==> config.mk <==
export PLATFORM = ihp-sg13g2
export DESIGN_NAME = operand_fetch_seq
export DESIGN_NICKNAME = d
export VERILOG_FILES = /design/src/rtl/operand_fetch_seq.sv
export SDC_FILE = /design/constraint.sdc
export NUM_CORES = 1
export LEC_CHECK = 0
export BUFFER_PORTS_ARGS = -buffer_cell sg13g2_buf_2
export CORE_UTILIZATION = 40
export CTS_BUF_LIST = sg13g2_buf_4 sg13g2_buf_8
export DETAILED_ROUTE_END_ITERATION = 6
export GPL_TIMING_DRIVEN = 0
export PLACE_DENSITY_LB_ADDON = 0.15
export SLEW_MARGIN = 40
export SYNTH_ARGS = -nofsm -noshare
export SYNTH_HDL_FRONTEND = slang
export SYNTH_SLANG_ARGS = --single-unit
export TNS_END_PERCENT = 1
==> constraint.sdc <==
create_clock -name clk -period 3.2 [get_ports clk]
set_input_delay 0.48 -clock clk [delete_from_list [all_inputs] [get_ports clk]]
set_output_delay 0.48 -clock clk [all_outputs]
set_load 0.05 [all_outputs]
==> src/rtl/operand_fetch_seq.sv <==
// Operand fetch sequencer: reads rs1 then (optionally) rs2 through one register-file
// read port, with same-cycle write bypass, and presents both operands together.
module operand_fetch_seq #(
  parameter int XLEN = 32,
  parameter int AW   = 5
) (
  input  logic            clk,
  input  logic            rst,
  input  logic            req_valid,
  output logic            req_ready,
  input  logic [AW-1:0]   req_rs1,
  input  logic [AW-1:0]   req_rs2,
  input  logic            req_use_rs2,
  output logic [AW-1:0]   rf_read_reg,
  input  logic [XLEN-1:0] rf_read_data,
  input  logic            wb_reg_write,
  input  logic [AW-1:0]   wb_write_reg,
  input  logic [XLEN-1:0] wb_write_data,
  output logic            op_valid,
  input  logic            op_ready,
  output logic [XLEN-1:0] op_rs1_data,
  output logic [XLEN-1:0] op_rs2_data
);

  typedef enum logic [1:0] {IDLE, RD1, RD2, DONE} state_t;

  state_t          state, state_nxt;
  logic [AW-1:0]   rs1_q, rs2_q;
  logic            use_rs2_q;
  logic [XLEN-1:0] cap_data;

  assign req_ready = (state == IDLE);
  assign op_valid  = (state == DONE);

  always_comb begin
    state_nxt   = state;
    rf_read_reg = '0;
    case (state)
      IDLE: if (req_valid) state_nxt = RD1;
      RD1: begin
        rf_read_reg = rs1_q;
        state_nxt   = use_rs2_q ? RD2 : DONE;
      end
      RD2: begin
        rf_read_reg = rs2_q;
        state_nxt   = DONE;
      end
      DONE: if (op_ready) state_nxt = IDLE;
      default: state_nxt = IDLE;
    endcase
  end

  // A write landing on the register being read wins over the stale port data; x0 stays zero.
  always_comb begin
    cap_data = '0;
    if (rf_read_reg != '0) begin
      if (wb_reg_write && (wb_write_reg == rf_read_reg)) cap_data = wb_write_data;
      else                                               cap_data = rf_read_data;
    end
  end

  always_ff @(posedge clk) begin
    if (rst) begin
      state       <= IDLE;
      rs1_q       <= '0;
      rs2_q       <= '0;
      use_rs2_q   <= 1'b0;
      op_rs1_data <= '0;
      op_rs2_data <= '0;
    end else begin
      state <= state_nxt;
      case (state)
        IDLE: if (req_valid) begin
          rs1_q     <= req_rs1;
          rs2_q     <= req_rs2;
          use_rs2_q <= req_use_rs2;
        end
        RD1: begin
          op_rs1_data <= cap_data;
          if (!use_rs2_q) op_rs2_data <= '0;
        end
        RD2: op_rs2_data <= cap_data;
        default: ;
      endcase
    end
  end

endmodule
==> key figures, run 1 <==
Run status
  • Status: complete, but fails checks
  • Failing checks: fanout limit

Synth
  • Ys flop type: dfrbpq_1
  • Yosys cell types: 35
  • Ys Warns: 1
  • Register area share after synthesis: 0.419
  • Synth Register Bits: 77
  • Synth Area per Inst: 15.1 µm²
  • Post-Syn Area: 0.00901 mm²
  • Post-Synthesis Cells: 598

Route
  • Initial DRT Pass Iterations: 4
  • Metal2 WL: 13.2 mm
  • Residual DRC count: 0
  • Vias per Instance: 5.88
  • Average wire per standard cell: 28.0 µm
  • WL final: 25.4 mm
  • WL Metal3: 11.3 mm
  • Metal4 Wirelength: 939 µm
  • Iter 0 DRT Violations: 356
  • DR vias: 5330
  • Routed Antenna Nets: 0
  • Top sig layer: Metal4

Final layout
  • Area occupied by multi-input gates: 0.00413 mm²
  • Share of layout cells above drive strength 1: 0.268
  • Sequential standard cell area: 0.00377 mm²
  • Area grow syn2layout: 31.0%
  • Nets: 991
  • Antenna Cells: 0
  • Filler instances: 1330
  • Design Area, Final: 0.0118 mm²

Power and ir drop
  • Max VDD drop: 4340 µV
  • Pwr dens: 220 mW/mm²
  • Lkg Pwr: 696 nW

Clock tree
  • Root Driver: buf_8
  • CTS tree: done
  • Hold bufs inserted after CTS: 0
  • Clk sinks: 77
  • Maximum buffer depth of the clock tree: 2
  • Clock buffer count from CTS: 17
  • Setup bufs post-CTS: 0
  • H-tree depth: 4
  • Clock slew at the register clock pins of the worst setup and hold paths: 0.03 ns
  • Worst skew pair latency: 0.23 ns
  • Resized cells post-CTS: 0

STA
  • Setup TNS: 0 ns
  • Pins over their fanout limit: 1
  • Final setup fails: 0
  • Unrepaired setup endpoints after global routing: no
  • Maximum clock rate: 462 MHz
  • Fin worst setup slack: 1.04 ns
  • Period minus WS final: 2.16 ns
  • Worst-margin pin slew: 0.329 ns
  • Clock skew: 0.00333 ns
  • Final Hold Viols: 0
  • Final worst path period share: 0.676
  • Max Slew Vio Count: 0
  • Max-slew headroom: 0.869

Global route
  • Aggregate global routing overflow: 0
  • Vias in the first global route: 5548
  • Initial antenna violation count: 0
  • GRT Util Overall: 0.101
  • Largest net degree at the start of global routing: 17
  • First-pass GRT wire length: 38.8 mm

Placed design
  • Routability Congestion: 0.542
  • Final HPWL DP: 20.4 mm
  • Placement Setup Slack: 1.02 ns
  • Placed inst area: 0.0114 mm²
  • Port Buf Inserts: 154

Critical path
  • Critical path data arrival time: 2.25 ns
  • Crit Reg-Reg Endpoint: op_rs1_data[0]$_SDFFE_PP0P_
  • Critical path endpoint category: register
  • CP startpoint kind: register
  • Worst R2R Setup Slack: 1.04 ns
  • Required time of the critical path: 3.29 ns
  • RR Startpoint: state[0]$_SDFFE_PP0P_
  • Maximum fanout along the worst path: 8
  • Worst r2r path cells: 13
  • Kind of critical path: reg2reg

Die
  • Rows: 39
  • # Taps: 0
  • Die width: 185 µm
  • Initial Util: 0.408
  • Die ar.: 0.0343 mm²
  • Top Ports: 156
  • Die height: 185 µm
  • Core area: 0.0221 mm²

Job
  • Max cap viols: 0

Hold path
  • Min-delay src: rs1_q[1]$_SDFFE_PP0P_
  • Min-Delay Path Class: reg2reg
  • Worst hold stages: 2
  • Hold Path End: rs1_q[1]$_SDFFE_PP0P_
cells in the final DEF (no fill, tap or decap):
cell type | netlist | routed
dfrbpq_1 | 77 | 77
buf_8 | 23 | 40
mux2_1 | 2 | 2
nor2_2 | 1 | 1
nand3b_1 | 3 | 3
nor4_1 | 4 | 4
nand2_1 | 95 | 95
inv_1 | 39 | 42
o21ai_1 | 72 | 72
and3_1 | 1 | 1
nor3_1 | 64 | 64
nor2_1 | 3 | 3
a221oi_1 | 2 | 2
nor2b_2 | 2 | 2
nand4_1 | 34 | 34
a21oi_2 | 1 | 1
tiehi | 1 | 77
nand2b_1 | 5 | 5
nor3_2 | 2 | 2
and4_1 | 1 | 1
nor4_2 | 28 | 28
buf_1 | 27 | 86
a21oi_1 | 45 | 45
or2_1 | 2 | 2
xor2_1 | 1 | 1
nand3_1 | 35 | 35
a21o_1 | 2 | 2
nor2b_1 | 2 | 2
inv_2 | 1 | 1
and2_1 | 3 | 3
a22oi_1 | 4 | 4
or3_1 | 1 | 1
buf_4 | 3 | 3
buf_2 | 11 | 165
xnor2_1 | 1 | 1
through the flow:
step	hold slack [ns]	utilization	power (mW)	std cells
6_report	0.306	0.535	2.60	907
3_5_place_dp	0.299	0.516	1.94	887
2_1_floorplan	0.278	-	1.74	674
3_3_place_gp	0.300	0.496	1.90	828
5_1_grt	0.330	0.535	2.70	907
4_1_cts	0.307	0.535	2.61	907
cells in the mapped netlist (2+ instances only):
library cell  instances  share of area
nor2_1                3         0.0024
dfrbpq_1             77           0.42
a21o_1                2         0.0028
nor4_1                4         0.0048
buf_8                23          0.060
nand3b_1              3         0.0042
nor4_2               28          0.068
buf_2                11          0.011
a22oi_1               4         0.0048
a221oi_1              2         0.0032
a21oi_1              45          0.045
buf_4                 3         0.0048
nand3_1              35          0.035
nand4_1              34          0.041
nor2b_1               2         0.0020
nor2b_2               2         0.0028
inv_1                39          0.024
nor3_2                2         0.0036
mux2_1                2         0.0040
and2_1                3         0.0030
buf_1                27          0.022
o21ai_1              72          0.073
nand2_1              95          0.077
nand2b_1              5         0.0050
nor3_1               64          0.064
or2_1                 2         0.0020
routing by layer:
metal | vias up | global-route usage
Metal1 | 2707 | -
Metal2 | 2459 | 0.254
Metal3 | 164 | 0.157
Metal4 | 0 | 0.00471
Metal5 | - | 0
cells by family (layout without fill, tap and decap cells):
group | Yosys count | in the layout | synth area share
AOI/OAI and AO/OA | 126 | 126 | 0.130
buffers and inverters | 104 | 337 | 0.122
DFF | 77 | 77 | 0.419
and+or+nand+nor | 286 | 286 | 0.321
muxes | 2 | 2 | 0.00403
xor gates and xnor gates | 2 | 2 | 0.00322
other | 1 | 77 | 0.000806
report_power, final:
| part | total [mW] | switching, mW | internal (mW) |
|---|---|---|---|
| logic | 0.533 | 0.357 | 0.176 |
| registers | 1.40 | 0.0238 | 1.38 |
| clock network | 0.660 | 0.270 | 0.389 |
critical path: stages, from the launching register on:
cell      delay (ns)
dfrbpq_1        0.19
buf_8           0.08
buf_1           0.16
buf_2           0.14
buf_1           0.17
a21o_1          0.12
a22oi_1         0.11
nor3_2          0.14
buf_8           0.11
buf_1           0.26
buf_8           0.16
buf_1           0.16
a21oi_1         0.10
nor3_1          0.13
sequential cells by signal (all words and copies together), names as in the netlist:
| name | count |
|---|---|
| op_rs1_data | 32 |
| op_rs2_data | 32 |
| rs1_q | 5 |
| rs2_q | 5 |
| state | 2 |
| use_rs2_q | 1 |
worst max-delay path by stage:
stage                     startpoint                            to  depth (start not counted)  slack [ns]
2_1_floorplan        wb_write_reg[0]  op_rs2_data[10]$_SDFFE_PP0P_                          8        1.83
3_3_place_gp         wb_write_reg[0]  op_rs1_data[15]$_SDFFE_PP0P_                          9        1.58
3_5_place_dp   state[0]$_SDFFE_PP0P_   op_rs1_data[0]$_SDFFE_PP0P_                         13        1.02
4_1_cts        state[0]$_SDFFE_PP0P_   op_rs1_data[0]$_SDFFE_PP0P_                         13        0.99
5_1_grt        state[0]$_SDFFE_PP0P_   op_rs1_data[0]$_SDFFE_PP0P_                         13        0.82
6_report       state[0]$_SDFFE_PP0P_   op_rs1_data[0]$_SDFFE_PP0P_                         13        1.04
final cells by class:
| type | count | area share |
|---|---|---|
| multi-input combinational | 416 | 0.350 |
| sequential | 77 | 0.320 |
| timing repair buffer | 213 | 0.155 |
| buffer | 64 | 0.0747 |
| tie | 77 | 0.0473 |
| clock buffer | 17 | 0.0340 |
| inverter | 40 | 0.0186 |
| clock inverter | 3 | 0.00138 |
Note: power is estimated with default switching activity, not from simulation.
==> run 2, diff against run 1 <==
- clock period: 3.2 -> 1.75 ns (I/O delays scaled with it)
==> key figures, run 2 (synthesis results as in run 1) <==
STA
  • Maximum clock rate: 603 MHz (was 462 MHz)
  • Final Hold Viols: 0 (unchanged)
  • Clock skew: 0.00386 ns (was 0.00333 ns)
  • Worst-margin pin slew: 0.288 ns (was 0.329 ns)
  • Period minus WS final: 1.66 ns (was 2.16 ns)
  • Final setup fails: 0 (unchanged)
  • Fin worst setup slack: 0.0912 ns (was 1.04 ns)
  • Final worst path period share: 0.948 (was 0.676)
  • Pins over their fanout limit: 1 (unchanged)
  • Max Slew Vio Count: 0 (unchanged)
  • Max-slew headroom: 0.885 (was 0.869)
  • Min Hold Slack: 0.200 ns (was 0.306 ns)
  • Setup TNS: 0 ns (unchanged)

Die
  • Die width: 185 µm (unchanged)
  • Core area: 0.0221 mm² (unchanged)
  • Top Ports: 156 (unchanged)
  • Die ar.: 0.0343 mm² (unchanged)
  • Die height: 185 µm (unchanged)
  • Initial Util: 0.408 (unchanged)
  • Rows: 39 (unchanged)
  • # Taps: 0 (unchanged)

Critical path
  • Worst R2R Setup Slack: 0.09 ns (was 1.04 ns)
  • Crit-path most repeated cell: buf_8 (was buf_1)
  • Worst r2r path cells: 12 (was 13)
  • Setup crit start: state[0]$_SDFFE_PP0P_ (unchanged)
  • Critical path endpoint category: register (unchanged)
  • Critical path data arrival time: 1.74 ns (was 2.25 ns)
  • End point of the critical path: op_rs1_data[27]$_SDFFE_PP0P_ (was op_rs1_data[0]$_SDFFE_PP0P_)
  • Required time of the critical path: 1.83 ns (was 3.29 ns)
  • Kind of critical path: reg2reg (unchanged)
  • RR Startpoint: state[0]$_SDFFE_PP0P_ (unchanged)
  • Crit Reg-Reg Endpoint: op_rs1_data[27]$_SDFFE_PP0P_ (was op_rs1_data[0]$_SDFFE_PP0P_)
  • Maximum fanout along the worst path: 8 (unchanged)
  • CP cell instances: buf_8 > buf_4 > buf_8 > buf_4 > a21o_1 > a22oi_1 > nor3_2 > buf_8 > buf_8 > buf_1 > a21oi_1 > nor3_1 (was buf_8 > buf_1 > buf_2 > buf_1 > a21o_1 > a22oi_1 > nor3_2 > buf_8 > buf_1 > buf_8 > buf_1 > a21oi_1 > nor3_1)
  • CP startpoint kind: register (unchanged)
  • Critical Path Max Stage Delay: 0.19 ns (was 0.26 ns)
  • Crit-path slowest cell: dfrbpq_1 (was buf_1)

Power and ir drop
  • Total power: 4.79 mW (was 2.60 mW)
  • Lkg Pwr: 689 nW (was 696 nW)
  • Pwr dens: 398 mW/mm² (was 220 mW/mm²)
  • Max VDD drop: 5110 µV (was 4340 µV)

Route
  • Iter 0 DRT Violations: 365 (was 356)
  • DR vias: 5334 (was 5330)
  • WL final: 25.4 mm (about the same)
  • Vias per Instance: 5.85 (was 5.88)
  • Average wire per standard cell: 27.9 µm (was 28.0 µm)
  • WL Metal3: 11.3 mm (about the same)
  • Initial DRT Pass Iterations: 5 (was 4)
  • Metal2 WL: 13.1 mm (was 13.2 mm)
  • Metal4 Wirelength: 988 µm (was 939 µm)
  • Residual DRC count: 0 (unchanged)
  • Routed Antenna Nets: 0 (unchanged)

Clock tree
  • Clock slew at the register clock pins of the worst setup and hold paths: 0.03 ns (about the same)
  • Clk sinks: 77 (unchanged)
  • Worst skew pair latency: 0.23 ns (about the same)
  • Maximum buffer depth of the clock tree: 2 (unchanged)
  • Hold bufs inserted after CTS: 0 (unchanged)
  • H-tree depth: 4 (unchanged)
  • CTS tree: done (unchanged)
  • Clock buffer count from CTS: 17 (unchanged)
  • Root Driver: buf_8 (unchanged)

Global route
  • First-pass GRT wire length: 38.7 mm (was 38.8 mm)
  • Vias in the first global route: 5552 (was 5548)
  • Aggregate global routing overflow: 0 (unchanged)
  • GRT Util Overall: 0.101 (about the same)
  • Largest net degree at the start of global routing: 17 (unchanged)
  • Initial antenna violation count: 0 (unchanged)

Run status
  • Status: complete, but fails checks (unchanged)
  • Failing checks: fanout limit (unchanged)

Final layout
  • Filler instances: 1311 (was 1330)
  • Antenna Cells: 0 (unchanged)
  • Area grow syn2layout: 33.6% (was 31.0%)
  • Nets: 996 (was 991)
  • Share of layout cells above drive strength 1: 0.297 (was 0.268)
  • Largest registers in the final layout: op_rs1_data (32), op_rs2_data (32) (unchanged)
  • Commonest non-fill, non-tap cell in the layout: buf_2 (unchanged)
  • Commonest cells after routing, fill and taps aside: buf_2 (177), nand2_1 (95), dfrbpq_1 (77), tiehi (77), o21ai_1 (72) (was buf_2 (165), nand2_1 (95), buf_1 (86), dfrbpq_1 (77), tiehi (77))

Job
  • Max cap viols: 0 (unchanged)

Hold path
  • Min-Delay Path Class: in2reg (was reg2reg)
  • Min-delay src: req_rs2[2] (was rs1_q[1]$_SDFFE_PP0P_)

Placed design
  • Port Buf Inserts: 154 (unchanged)
  • Final HPWL DP: 20.4 mm (unchanged)
  • Routability Congestion: 0.542 (unchanged)
  • Placement Setup Slack: -0.433 ns (was 1.02 ns)
run 2: worst min path at each step:
stage                                 end  slack (ns)  cells past startpoint
floorplan           rs1_q[1]$_SDFFE_PP0P_        0.28                      2
global placement    rs1_q[1]$_SDFFE_PP0P_        0.30                      2
detailed placement  rs1_q[1]$_SDFFE_PP0P_        0.30                      2
CTS                 rs2_q[4]$_SDFFE_PP0P_        0.18                      3
global route        rs2_q[2]$_SDFFE_PP0P_        0.17                      3
finish              rs2_q[2]$_SDFFE_PP0P_        0.20                      3
run 2: metal layers:
| layer | global-route usage | part of all wire |
|---|---|---|
| Metal5 | 0 | 0.00055 |
| Metal4 | 0.00471 | 0.039 |
| Metal2 | 0.252 | 0.52 |
| Metal3 | 0.158 | 0.44 |
run 2: cell type report:
class	count	area, µm²	share of cell area
Inverter	40	220	0.0182
Clock buffer	17	401	0.0333
Multi-Input combinational cell	416	4140	0.344
Tie cell	77	559	0.0464
Buffer	64	896	0.0745
Clock inverter	3	16.3	0.00136
Sequential cell	77	3770	0.314
Timing Repair Buffer	218	2030	0.169
run 2: what timing repair did:
item	4_1_cts	5_1_grt
pin swaps	2	7
endpoints found under the setup margin	60	54
setup buffers	0	5
resized for setup	26	13
run 2: report_power, final:
group | total, mW | switching (mW) | internal (mW)
sequential | 2.57 | 0.0433 | 2.52
combinational | 1.02 | 0.658 | 0.359
clock | 1.21 | 0.495 | 0.712
run 2: worst max-delay path: cells and delay by family, from the launching register on:
| family | cells | cell delay [ns] |
|---|---|---|
| AOI/OAI and AO/OA | 3 | 0.30 |
| and+or+nand+nor | 2 | 0.29 |
| buffers and inverters | 7 | 0.73 |
| DFF | 1 | 0.19 |
run 2: metrics by stage:
stage	utilization	cell area, µm²	cells
floorplan	-	9560	674
global placement	0.496	11000	828
detailed placement	0.516	11400	887
CTS	0.538	11900	907
global route	0.545	12000	912
finish	0.545	12000	912
==> run 3, diff against run 2 <==
- clock period: 1.75 -> 1.7 ns (I/O delays scaled with it)
==> key figures, run 3 (synthesis results as in run 1) <==
Final layout
  • Commonest non-fill, non-tap cell in the layout: buf_2 (unchanged)
  • Filler instances: 1309 (was 1311)
  • Area grow syn2layout: 34.0% (was 33.6%)
  • Area occupied by multi-input gates: 0.00414 mm² (about the same)
  • Antenna Cells: 0 (unchanged)
  • Share of layout cells above drive strength 1: 0.304 (was 0.297)
  • Largest registers in the final layout: op_rs1_data (32), op_rs2_data (32) (unchanged)
  • Sequential standard cell area: 0.00377 mm² (about the same)
  • Final cell count without fillers: 913 (was 912)
  • Commonest cells after routing, fill and taps aside: buf_2 (181), nand2_1 (94), tiehi (77), dfrbpq_1 (76), o21ai_1 (72) (was buf_2 (177), nand2_1 (95), dfrbpq_1 (77), tiehi (77), o21ai_1 (72))
  • Nets: 997 (was 996)

Global route
  • Largest net degree at the start of global routing: 17 (unchanged)
  • Vias in the first global route: 5556 (was 5552)
  • GRT Util Overall: 0.101 (about the same)
  • Aggregate global routing overflow: 0 (unchanged)
  • First-pass GRT wire length: 38.8 mm (was 38.7 mm)
  • Initial antenna violation count: 0 (unchanged)

Critical path
  • Critical path endpoint category: register (unchanged)
  • Critical path data arrival time: 1.69 ns (was 1.74 ns)
  • CP startpoint kind: register (unchanged)
  • Crit-path slowest cell: dfrbpq_2 (was dfrbpq_1)
  • Maximum fanout along the worst path: 8 (unchanged)
  • Kind of critical path: reg2reg (unchanged)
  • Crit-path most repeated cell: buf_8 (unchanged)
  • CP cell instances: buf_8 > buf_8 > buf_8 > buf_8 > nand4_1 > nand4_1 > nor3_2 > buf_8 > buf_8 > buf_1 > a21oi_1 > nor3_1 (was buf_8 > buf_4 > buf_8 > buf_4 > a21o_1 > a22oi_1 > nor3_2 > buf_8 > buf_8 > buf_1 > a21oi_1 > nor3_1)
  • Required time of the critical path: 1.79 ns (was 1.83 ns)
  • Critical Path Max Stage Delay: 0.19 ns (about the same)

STA
  • Clock skew: 0.00332 ns (was 0.00386 ns)
  • Max-slew headroom: 0.888 (was 0.885)
  • Unrepaired setup endpoints after global routing: no
  • Period minus WS final: 1.60 ns (was 1.66 ns)
  • Worst-margin pin slew: 0.280 ns (was 0.288 ns)
  • Maximum clock rate: 623 MHz (was 603 MHz)
  • Final setup fails: 0 (unchanged)
  • Max Slew Vio Count: 0 (unchanged)
  • Final Hold Viols: 0 (unchanged)
  • Pins over their fanout limit: 1 (unchanged)
  • Final worst path period share: 0.944 (was 0.948)

Route
  • Metal2 WL: 13.3 mm (was 13.1 mm)
  • Average wire per standard cell: 28.0 µm (was 27.9 µm)
  • WL Metal3: 11.2 mm (was 11.3 mm)
  • DR vias: 5317 (was 5334)
  • Routed Antenna Nets: 0 (unchanged)
  • Vias per Instance: 5.82 (was 5.85)
  • Residual DRC count: 0 (unchanged)
  • Initial DRT Pass Iterations: 5 (unchanged)
  • Iter 0 DRT Violations: 379 (was 365)
  • Metal4 Wirelength: 1.03 mm (was 988 µm)
  • WL final: 25.5 mm (was 25.4 mm)

Clock tree
  • Clock slew at the register clock pins of the worst setup and hold paths: 0.03 ns (about the same)
  • Root Driver: buf_8 (unchanged)
  • CTS tree: done (unchanged)
  • Hold bufs inserted after CTS: 0 (unchanged)
  • H-tree depth: 4 (unchanged)
  • Clk sinks: 77 (unchanged)
  • Clock buffer count from CTS: 17 (unchanged)
  • Worst skew pair latency: 0.23 ns (about the same)
  • Maximum buffer depth of the clock tree: 2 (unchanged)

Job
  • Max cap viols: 0 (unchanged)

Hold path
  • Min-Delay Path Class: in2reg (unchanged)

Power and ir drop
  • Lkg Pwr: 687 nW (was 689 nW)
  • Pwr dens: 410 mW/mm² (was 398 mW/mm²)
  • Max VDD drop: 7050 µV (was 5110 µV)
  • Total power: 4.95 mW (was 4.79 mW)

Die
  • Initial Util: 0.408 (unchanged)
  • # Taps: 0 (unchanged)
  • Core area: 0.0221 mm² (unchanged)
  • Top Ports: 156 (unchanged)
  • Die ar.: 0.0343 mm² (unchanged)
  • Rows: 39 (unchanged)
  • Die height: 185 µm (unchanged)
  • Die width: 185 µm (unchanged)

Placed design
  • Routability Congestion: 0.542 (unchanged)
  • Port Buf Inserts: 154 (unchanged)
  • Post-Place Cells: 887 (unchanged)
  • Final HPWL DP: 20.4 mm (unchanged)

Run status
  • Status: complete, but fails checks (unchanged)
  • Failing checks: fanout limit (unchanged)
==> run 3: per-layer routing <==
layer   part of all wire  vias to the layer above  track usage
Metal1                 -                     2723            -
Metal2              0.52                     2415        0.253
Metal3              0.44                      173        0.158
Metal4             0.040                        6      0.00471
Metal5            0.0016                        -            0
==> run 3: through the flow <==
stage          instance area [µm²]  TNS, ns  worst slack [ns]  utilization  hold WS, ns
6_report                     12100        0            0.0954        0.547        0.191
5_1_grt                      12100        0           0.00342        0.547        0.165
4_1_cts                      11900        0           0.00574        0.539        0.174
3_5_place_dp                 11400   -18.07            -0.483        0.516        0.299
3_3_place_gp                 11000        0             0.275        0.496        0.300
2_1_floorplan                 9560        0             0.365            -        0.278
==> run 3: final timing paths <==
path	slack, ns	start	cells after the start	end
max reg2reg	0.1	state[0]$_SDFFE_PP0P_	12	op_rs1_data[27]$_SDFFE_PP0P_
min reg2reg	0.31	rs1_q[1]$_SDFFE_PP0P_	2	rs1_q[1]$_SDFFE_PP0P_
min	0.19	req_rs2[2]	3	rs2_q[2]$_SDFFE_PP0P_
max	0.1	state[0]$_SDFFE_PP0P_	12	op_rs1_data[27]$_SDFFE_PP0P_
==> run 3: timing repair <==
action,4_1_cts,5_1_grt
cloned,0,0
gates resized for setup,31,18
endpoints found under the setup margin,64,53
pin swaps,5,10
setup buffers,0,6
==> run 3: report_power, final <==
part | total (mW) | internal, mW | switching [mW]
Clock | 1.25 | 0.733 | 0.515
Sequential | 2.64 | 2.60 | 0.0446
Combinational | 1.06 | 0.376 | 0.681
Total | 4.95 | 3.71 | 1.24
==> run 3: final cells by class <==
cell class | instances | share of cell area
repair buffers | 219 | 0.171
flip-flops and latches | 77 | 0.313
tie cells | 77 | 0.0463
multi-input cells | 416 | 0.343
clock buffers | 17 | 0.0332
inverters | 40 | 0.0182
clock inverters | 3 | 0.00135
plain buffers | 64 | 0.0742
==> run 3: critical path: cells and delay by family (launching register included) <==
kind / cells / cell delay [ns]
buffers and inverters: 7 / 0.66
AND/OR/NAND/NOR: 4 / 0.50
flip-flops: 1 / 0.19
AO/OA/AOI/OAI: 1 / 0.11
